$ cat src/rtl/router_egress_queue_pkg.sv
// Shared router constants: port count, drop counter width and the default
// beat width, so the router and its egress queue agree on sizes.
package router_pkg;

  localparam int NUM_PORTS      = 4;
  localparam int DROP_CNT_W     = 16;
  localparam int DATA_WIDTH_DEF = 8;

  typedef logic [DROP_CNT_W-1:0] drop_cnt_t;

endpackage

$ cat src/rtl/router_egress_queue_if.sv
// Egress queue bus: router-side beats in, sink-side valid/ready out, plus
// per-port full flags and drop counters.
// master: the router/sink side driving beats and ready.
// slave:  the egress queue itself.
interface router_egress_queue_if #(
  parameter int DATA_WIDTH = router_pkg::DATA_WIDTH_DEF
);
  import router_pkg::*;

  logic [NUM_PORTS-1:0][DATA_WIDTH-1:0] in_data;
  logic [NUM_PORTS-1:0]                 in_valid;
  logic [NUM_PORTS-1:0][DATA_WIDTH-1:0] out_data;
  logic [NUM_PORTS-1:0]                 out_valid;
  logic [NUM_PORTS-1:0]                 out_ready;
  logic [NUM_PORTS-1:0]                 full;
  logic [NUM_PORTS-1:0][DROP_CNT_W-1:0] drop_count;

  modport master (
    output in_data, in_valid, out_ready,
    input  out_data, out_valid, full, drop_count
  );

  modport slave (
    input  in_data, in_valid, out_ready,
    output out_data, out_valid, full, drop_count
  );

endinterface

$ cat src/rtl/router_egress_queue_fifo.sv
// egress_fifo: single-port show-ahead FIFO with push/pop/drop decision.
// Optional drop counter enabled by the ROUTER_EGRESS_STATS_EN macro; when the
// macro is undefined the counter output is tied to zero.
module egress_fifo
  import router_pkg::*;
#(
  parameter int DATA_WIDTH = DATA_WIDTH_DEF,
  parameter int DEPTH      = 4
) (
  input  logic                  clk,
  input  logic                  rst,
  input  logic [DATA_WIDTH-1:0] in_data,
  input  logic                  in_valid,
  output logic [DATA_WIDTH-1:0] out_data,
  output logic                  out_valid,
  input  logic                  out_ready,
  output logic                  full,
  output drop_cnt_t             drop_count
);

  localparam int PTR_W = $clog2(DEPTH);
  localparam int CNT_W = PTR_W + 1;

  logic [DATA_WIDTH-1:0] mem [DEPTH];
  logic [PTR_W-1:0]      rd_ptr;
  logic [PTR_W-1:0]      wr_ptr;
  logic [CNT_W-1:0]      count;
  logic                  pop;
  logic                  push;

  // Status comes only from registered occupancy; the head entry is shown ahead.
  assign out_valid = (count != '0);
  assign full      = (count == CNT_W'(DEPTH));
  assign out_data  = mem[rd_ptr];

  // A same-cycle pop frees a slot, so a full FIFO can still accept a beat.
  assign pop  = out_valid & out_ready;
  assign push = in_valid & (~full | pop);

  // Storage, pointers and occupancy; reset clears storage so out_data reads 0.
  always_ff @(posedge clk) begin
    if (rst) begin
      for (int i = 0; i < DEPTH; i++) mem[i] <= '0;
      rd_ptr <= '0;
      wr_ptr <= '0;
      count  <= '0;
    end else begin
      if (push) begin
        mem[wr_ptr] <= in_data;
        wr_ptr      <= wr_ptr + PTR_W'(1);
      end
      if (pop) rd_ptr <= rd_ptr + PTR_W'(1);
      case ({push, pop})
        2'b10:   count <= count + CNT_W'(1);
        2'b01:   count <= count - CNT_W'(1);
        default: count <= count;
      endcase
    end
  end

`ifdef ROUTER_EGRESS_STATS_EN
  logic      drop;
  drop_cnt_t drop_cnt_q;

  assign drop = in_valid & full & ~pop;

  // Saturating count of discarded beats, cleared only by reset.
  always_ff @(posedge clk) begin
    if (rst)                            drop_cnt_q <= '0;
    else if (drop && drop_cnt_q != '1)  drop_cnt_q <= drop_cnt_q + DROP_CNT_W'(1);
  end

  assign drop_count = drop_cnt_q;
`else
  assign drop_count = '0;
`endif

endmodule

$ cat src/rtl/router_egress_queue.sv
// router_egress_queue: one independent egress_fifo per router output port.
// Optional drop statistics controlled by the ROUTER_EGRESS_STATS_EN macro.
module router_egress_queue
  import router_pkg::*;
#(
  parameter int DATA_WIDTH = DATA_WIDTH_DEF,
  parameter int DEPTH      = 4
) (
  input  logic                 clk,
  input  logic                 rst,
  router_egress_queue_if.slave bus
);

  logic [NUM_PORTS-1:0][DATA_WIDTH-1:0] out_data_w;
  logic [NUM_PORTS-1:0]                 out_valid_w;
  logic [NUM_PORTS-1:0]                 full_w;
  logic [NUM_PORTS-1:0][DROP_CNT_W-1:0] drop_count_w;

  // Ports never interact, so each gets its own queue.
  for (genvar g = 0; g < NUM_PORTS; g++) begin : g_port
    egress_fifo #(
      .DATA_WIDTH (DATA_WIDTH),
      .DEPTH      (DEPTH)
    ) u_fifo (
      .clk        (clk),
      .rst        (rst),
      .in_data    (bus.in_data[g]),
      .in_valid   (bus.in_valid[g]),
      .out_data   (out_data_w[g]),
      .out_valid  (out_valid_w[g]),
      .out_ready  (bus.out_ready[g]),
      .full       (full_w[g]),
      .drop_count (drop_count_w[g])
    );
  end

  assign bus.out_data   = out_data_w;
  assign bus.out_valid  = out_valid_w;
  assign bus.full       = full_w;
  assign bus.drop_count = drop_count_w;

endmodule
$ cat src/flat_wrapper.sv
// flat-port wrapper written by rule: the top's interface ports become plain ports
module router_egress_queue_flat import router_pkg::*;
#(
  parameter int DATA_WIDTH = DATA_WIDTH_DEF,
  parameter int DEPTH      = 4
)
  (clk, rst, bus_in_data, bus_in_valid, bus_out_ready, bus_out_data, bus_out_valid, bus_full, bus_drop_count);
  router_egress_queue_if #(.DATA_WIDTH(DATA_WIDTH)) bus_i ();
  input  logic clk;
  input  logic rst;
  input wire logic [$bits(bus_i.in_data)-1:0] bus_in_data;
  input wire logic [$bits(bus_i.in_valid)-1:0] bus_in_valid;
  input wire logic [$bits(bus_i.out_ready)-1:0] bus_out_ready;
  output wire logic [$bits(bus_i.out_data)-1:0] bus_out_data;
  output wire logic [$bits(bus_i.out_valid)-1:0] bus_out_valid;
  output wire logic [$bits(bus_i.full)-1:0] bus_full;
  output wire logic [$bits(bus_i.drop_count)-1:0] bus_drop_count;
  assign bus_i.in_data = bus_in_data;
  assign bus_i.in_valid = bus_in_valid;
  assign bus_i.out_ready = bus_out_ready;
  assign bus_out_data = bus_i.out_data;
  assign bus_out_valid = bus_i.out_valid;
  assign bus_full = bus_i.full;
  assign bus_drop_count = bus_i.drop_count;
  router_egress_queue #(.DATA_WIDTH(DATA_WIDTH), .DEPTH(DEPTH)) u_core (.clk(clk), .rst(rst), .bus(bus_i));
endmodule
$ cat config.mk
export PLATFORM = asap7
export DESIGN_NAME = router_egress_queue_flat
export DESIGN_NICKNAME = d
export VERILOG_FILES = /design/src/rtl/router_egress_queue_pkg.sv /design/src/rtl/router_egress_queue_if.sv /design/src/rtl/router_egress_queue_fifo.sv /design/src/rtl/router_egress_queue.sv /design/src/flat_wrapper.sv
export SDC_FILE = /design/constraint.sdc
export NUM_CORES = 1
export LEC_CHECK = 0
export BUFFER_PORTS_ARGS = -buffer_cell BUFx3_ASAP7_75t_R
export CORE_ASPECT_RATIO = 1.1
export CORE_MARGIN = 1.2
export CORE_UTILIZATION = 54
export CORNER = TC
export DETAILED_ROUTE_END_ITERATION = 8
export PLACE_DENSITY = 0.78
export SKIP_LAST_GASP = 1
export SLEW_MARGIN = 20
export SYNTH_ARGS = -nofsm -noshare
export SYNTH_HDL_FRONTEND = slang
export SYNTH_HIERARCHICAL = 1
export SYNTH_MINIMUM_KEEP_SIZE = 0
export SYNTH_SLANG_ARGS = --single-unit
$ cat constraint.sdc
# times in ps, capacitances in fF
create_clock -name clk -period 430 [get_ports clk]
set_clock_uncertainty 10 [all_clocks]
set_input_delay 129 -clock clk [delete_from_list [all_inputs] [get_ports clk]]
set_output_delay 129 -clock clk [all_outputs]
set_load 0.5 [all_outputs]
==> metrics.yaml, run 1 <==
status: "finished, final reports clean"
die_w_um: 16.7
synth.largest_area_cell: "DFFHQNx1"
stdcell_area_um2: 134
vdd_drop_max_mv: 3.37
htreeDepth: 4
path_delay_family: "compound AO/OA/AOI/OAI gates"
dp_slack_ps: 41.0
grt_usage_pct: 8.92
clk_latency_ps: 86
cp-start-kind: "register"
m4_length_um: 180
place_congestion: 0.567
syn_inst: 1008
area_growth_pct: 10.3
p_per_area_nw_per_um2: 8140
grt_max_degree: 34
post_drt_wl_per_cell_um: 1.87
synth_async_sr_flop_share_pct: 0
firstDrtPassIters: 4
synth_seq_cells: 164
cpMaxStageDelayCell: "DFFHQNx1"
synth_warnings: 37
cp.required_ps: 291
placed_cells: 1163
yosysMostFrequentCell: "DFFHQNx1"
critical_path_class: "register to output port"
wl_um: 2240
clock.fmax_mhz: 2380
nets: 1110
n_antenna_cell: 0
critPathBufInv: 2
m3_length_um: 1100
grt_overflow: 0
drt_iter0_markers: 170
cp_max_fo: 32
syn_area_um2: 122
hold_class: "register to register"
coreArea_um2: 219
path_cells: "BUFx5 > NAND2x1 > OA211x2 > AO21x1 > BUFx3"
drive_gt1_share_pct: 24.1
synth_top_area_share_pct: 39.3
postRouteAntennaNets: 0
hpwlAfterDp_um: 1590
setup_violations: 0
grt_pass1_vias: 7851
clockBufferDepth: 2
rows: 57
yosysSeqAreaShare_pct: 39.3
fin_setup_tns_ps: 0
die_y_um: 18.1
synthTopCellsByArea: "DFFHQNx1 39%, AO21x1 9.2%, AND3x1 7.5%, NOR2x1 7.5%, BUFx2 6.0%"
critPathMaxStageDelay_ps: 50
fin_crit_sh_pct: 97.6
grt_pass1_wl_um: 3610
syn_avg_cell_area_um2: 0.121
worstSetupEndpointType: "output port"
cts_made_buffers: 17
place_area_um2: 127
crit_arrival_ps: 281
max_cap_viol_count: 0
vias_per_cell: 7.07
hold_violations: 0
fin_cells: 1195
portBuffers: 81
leakagePower_nw: 125
vias: 8451
cts_tree: "built"
root_buffer: "BUFx4"
dieArea_um2: 303
worstMarginPinSlew_ps: 126
clk_pin_slew_ps: 17
rsz0062_at_grt: "false"
slew_headroom_pct: 60.5
pin_count: 146
numClockSinks: 164
ys_top_cells_by_count: "164 x DFFHQNx1, 132 x INVx1, 128 x AO21x1"
slew_violations: 0
synth_cell_types: 30
period_minus_slack_ps: 420
wl_m2_um: 853
initial_utilization_pct: 55.5
layout_setup_ws_ps: 10.2
synth_ff_type: "DFFHQNx1"
drc: 0
registers in the layout, summed over array words and instances, names as in the netlist, named ones only:
signal / flops
u_core/g_port.u_fifo/count: 12
u_core/g_port.u_fifo/wr_ptr: 8
u_core/g_port.u_fifo/rd_ptr: 8
u_core/g_port.u_fifo/mem: 128
layout make-up:
cell class | count | area (um^2)
Fill cell | 1155 | 85.1
Multi-Input combinational cell | 584 | 58.5
Sequential cell | 164 | 47.9
Timing Repair Buffer | 97 | 8.69
Inverter | 140 | 6.27
Clock buffer | 24 | 5.42
Tap cell | 114 | 3.32
Tie cell | 64 | 2.80
Clock inverter | 8 | 1.43
per-stage QoR:
step | utilization (%) | power [mW] | hold slack (ps)
2_1_floorplan | - | 0.616 | 52.2
3_3_place_gp | 58.0 | 0.645 | 52.8
3_5_place_dp | 58.0 | 0.646 | 53.4
4_1_cts | 61.1 | 1.10 | 53.0
5_1_grt | 61.2 | 1.12 | 50.3
6_report | 61.2 | 1.09 | 53.0
tightest hold or removal path, cell delays in order (launching register included):
cell and delay, ps:
DFFHQNx1 49, INVx1 9, AO32x1 19
kinds of logic (layout without fill, tap and decap cells):
group	after synthesis	after routing	synth area share [%]
other	4	64	0.144
XOR/XNOR	12	12	1.58
buffers and inverters	256	269	12.5
AND/OR/NAND/NOR	308	308	23.5
AO/OA/AOI/OAI	264	264	22.9
flip-flops	164	164	39.3
routing by layer:
layer  share of wire (%)  vias up  track usage (%)
M1                     -     3435                -
M2                    38     4389             19.9
M3                    49      521             18.2
M4                   8.1      106             2.30
M5                   4.5        0             3.00
M6                     0        0                0
M7                     0        -                0
final timing paths:
kind | from | to | slack [ps] | cells past startpoint
worst min register to register | u_core/g_port[1].u_fifo/mem[3][1] | u_core/g_port[1].u_fifo/mem[3][1] | 53 | 2
worst min-delay path | u_core/g_port[1].u_fifo/mem[3][1] | u_core/g_port[1].u_fifo/mem[3][1] | 53 | 2
worst max register to register | u_core/g_port[1].u_fifo/count[1] | u_core/g_port[1].u_fifo/mem[1][3] | 119 | 4
worst max-delay path | register | bus_out_data[1] | 10 | 5
power by group:
| part | total, mW | switching (mW) | internal (mW) |
|---|---|---|---|
| Sequential | 0.497 | 0.0171 | 0.480 |
| Combinational | 0.133 | 0.0681 | 0.0652 |
| Clock | 0.463 | 0.186 | 0.277 |
layout by cell type, fill, tap and decap left out, types with 10 or more instances in the layout:
master / n
DFFHQNx1: 162
INVx1: 130
AO21x1: 128
NOR2x1: 104
AND3x1: 104
BUFx3: 93
TIELOx1: 64
OA211x2: 40
NAND2x1: 36
AO32x1: 32
AO22x2: 32
BUFx10: 16
AOI21x1: 16
OA21x2: 12
AND4x1: 12
INVx2: 10
what timing repair did:
item | CTS | global route
hold buffers | 0 | 0
setup buffers | 0 | 0
gates resized for setup | 6 | 13
endpoints found under the setup margin | 23 | 30
No activity file was read; power rests on OpenSTA's default activity.
==> inputs of run 2 (changes only) <==
Settings changed: CELL_PAD_IN_SITES_DETAIL_PLACEMENT set to 0, CELL_PAD_IN_SITES_GLOBAL_PLACEMENT set to 1, CORE_UTILIZATION 54 to 41, PLACE_DENSITY 0.78 to unset, PLACE_DENSITY_LB_ADDON set to 0.1.
Clock period 430 ps to 347 ps, I/O delays scaled along.
==> metrics.yaml, run 2 (synthesis results as in run 1) <==
status: "finished with violations"
failed_checks: "negative setup slack"
area_growth_pct: 11.9
hold_class: "primary input to register"
nFillCells: 1612
multiInputGateArea_um2: 58.9
slew_violations: 0
slew_headroom_pct: 73.0
drc: 0
p_per_area_nw_per_um2: 9820
p_total_mw: 1.34
post_drt_wl_per_cell_um: 1.97
crit_arrival_ps: 272
max_cap_viol_count: 0
critPathBufInv: 2
coreArea_um2: 292
dp_slack_ps: 27.4
numClockSinks: 164
grt_max_degree: 36
layout_commonest_cell: "DFFHQNx1"
rsz0062_at_grt: "true"
grt_pass1_wl_um: 3790
period_minus_slack_ps: 386
place_congestion: 0.527
fin_crit_sh_pct: 111
initial_utilization_pct: 41.8
ctsHoldBuffers: 0
drt_iter0_markers: 180
largest_register_ffs: 128
regToRegSetupSlack_ps: 53
r2r-end: "u_core/g_port[0].u_fifo/mem[1][6]"
holdPathEnd: "u_core/g_port[0].u_fifo/mem[1][7]"
hpwlAfterDp_um: 1710
vdd_drop_max_mv: 3.46
grt_pass1_vias: 7849
hold_violations: 0
critical_path_class: "register to output port"
worstMarginPinSlew_ps: 86.5
pin_count: 146
wl_um: 2420
critPathMaxStageDelay_ps: 54
clockBufferDepth: 2
htreeDepth: 4
cpMaxStageDelayCell: "DFFHQNx1"
postRouteAntennaNets: 0
busiest_layer: "M2"
clock.fmax_mhz: 2590
m2_usage_pct: 16.2
drive_gt1_share_pct: 25.9
n_antenna_cell: 0
path_cells: "BUFx10 > NAND2x1 > OA211x2 > AO21x1 > BUFx3"
firstDrtPassIters: 4
fin_setup_tns_ps: -1098
r2r_cells: 5
clk_latency_ps: 86
mostFrequentLayoutCells: "159 x DFFHQNx1, 130 x INVx1, 128 x AO21x1"
vias: 8365
cp_max_fo: 32
top_register: "u_core/g_port.u_fifo/mem"
top_regs: "u_core/g_port.u_fifo/mem (128), u_core/g_port.u_fifo/count (12)"
r2r-start: "u_core/g_port[0].u_fifo/count[2]"
root_buffer: "BUFx4"
portBuffers: 81
grt.m4_usage_pct: 2.15
rows: 66
die_y_um: 20.5
holdPathStages: 2
nets: 1129
dieArea_um2: 386
clk_pin_slew_ps: 16
vias_per_cell: 6.80
layout_setup_ws_ps: -38.6
cp-start-kind: "register"
die_w_um: 18.8
min_from: "bus_in_data[7]"
grt_usage_pct: 7.51
cts_made_buffers: 17
setup_violations: 32
m3_usage_pct: 15.4
leakagePower_nw: 129
cp.required_ps: 233
seqCellArea_um2: 47.9
cts_tree: "built"
grt_overflow: 0
path_delay_family: "compound AO/OA/AOI/OAI gates"
worstSetupEndpointType: "output port"
run 2: how the worst max path moves through the flow:
| stage | to | depth (start not counted) | slack (ps) | start |
|---|---|---|---|---|
| finish | bus_out_data[11] | 5 | -39 | register |
| global route | bus_out_data[11] | 5 | -52 | register |
| CTS | bus_out_data[20] | 5 | -39 | register |
| detailed placement | u_core/g_port[0].u_fifo/mem[3][5] | 4 | 27 | rst |
| global placement | u_core/g_port[0].u_fifo/mem[3][2] | 4 | 26 | rst |
| floorplan | u_core/g_port[0].u_fifo/mem[1][0] | 5 | 56 | bus_out_ready[0] |
run 2: timing repair:
action                                  CTS  global route
gates resized for setup                   4            10
hold endpoints to repair                  0             0
setup buffers                             5             4
endpoints found under the setup margin   36            40
run 2: metal layers:
layer  routed length (um)  vias up
M1                      -     3469
M6                      0        0
M5                    121        0
M4                    119      109
M7                      0        -
M3                   1210      339
M2                    970     4448
run 2: layout make-up:
type / count / area share [%]
inverters: 140 / 4.60
well taps: 132 / 2.83
repair buffers: 116 / 7.83
flip-flops and latches: 164 / 35.2
tie cells: 64 / 2.05
clock inverters: 4 / 0.214
clock buffers: 27 / 4.10
multi-input cells: 584 / 43.2
run 2: worst reg2reg max path: stages, from the launching register on:
cell	delay, ps
DFFHQNx1	60
BUFx3	29
BUFx3	20
OR4x2	70
AND5x1	62
AO22x2	36
run 2: where the power goes:
part / total, mW / switching (mW) / internal, mW
clock: 0.551 / 0.212 / 0.339
sequential: 0.617 / 0.0205 / 0.596
combinational: 0.171 / 0.0869 / 0.0837
run 2: through the flow:
| stage | utilization [%] | instance area, um^2 | hold slack [ps] | instances |
|---|---|---|---|---|
| after CTS | 46.4 | 135 | 29.2 | 1227 |
| after floorplan | - | 124 | 52.2 | 1068 |
| final | 46.7 | 136 | 32.7 | 1231 |
| after global placement | 44.2 | 129 | 52.8 | 1191 |
| after detailed placement | 44.2 | 129 | 53.4 | 1191 |
| after global routing | 46.7 | 136 | 26.2 | 1231 |
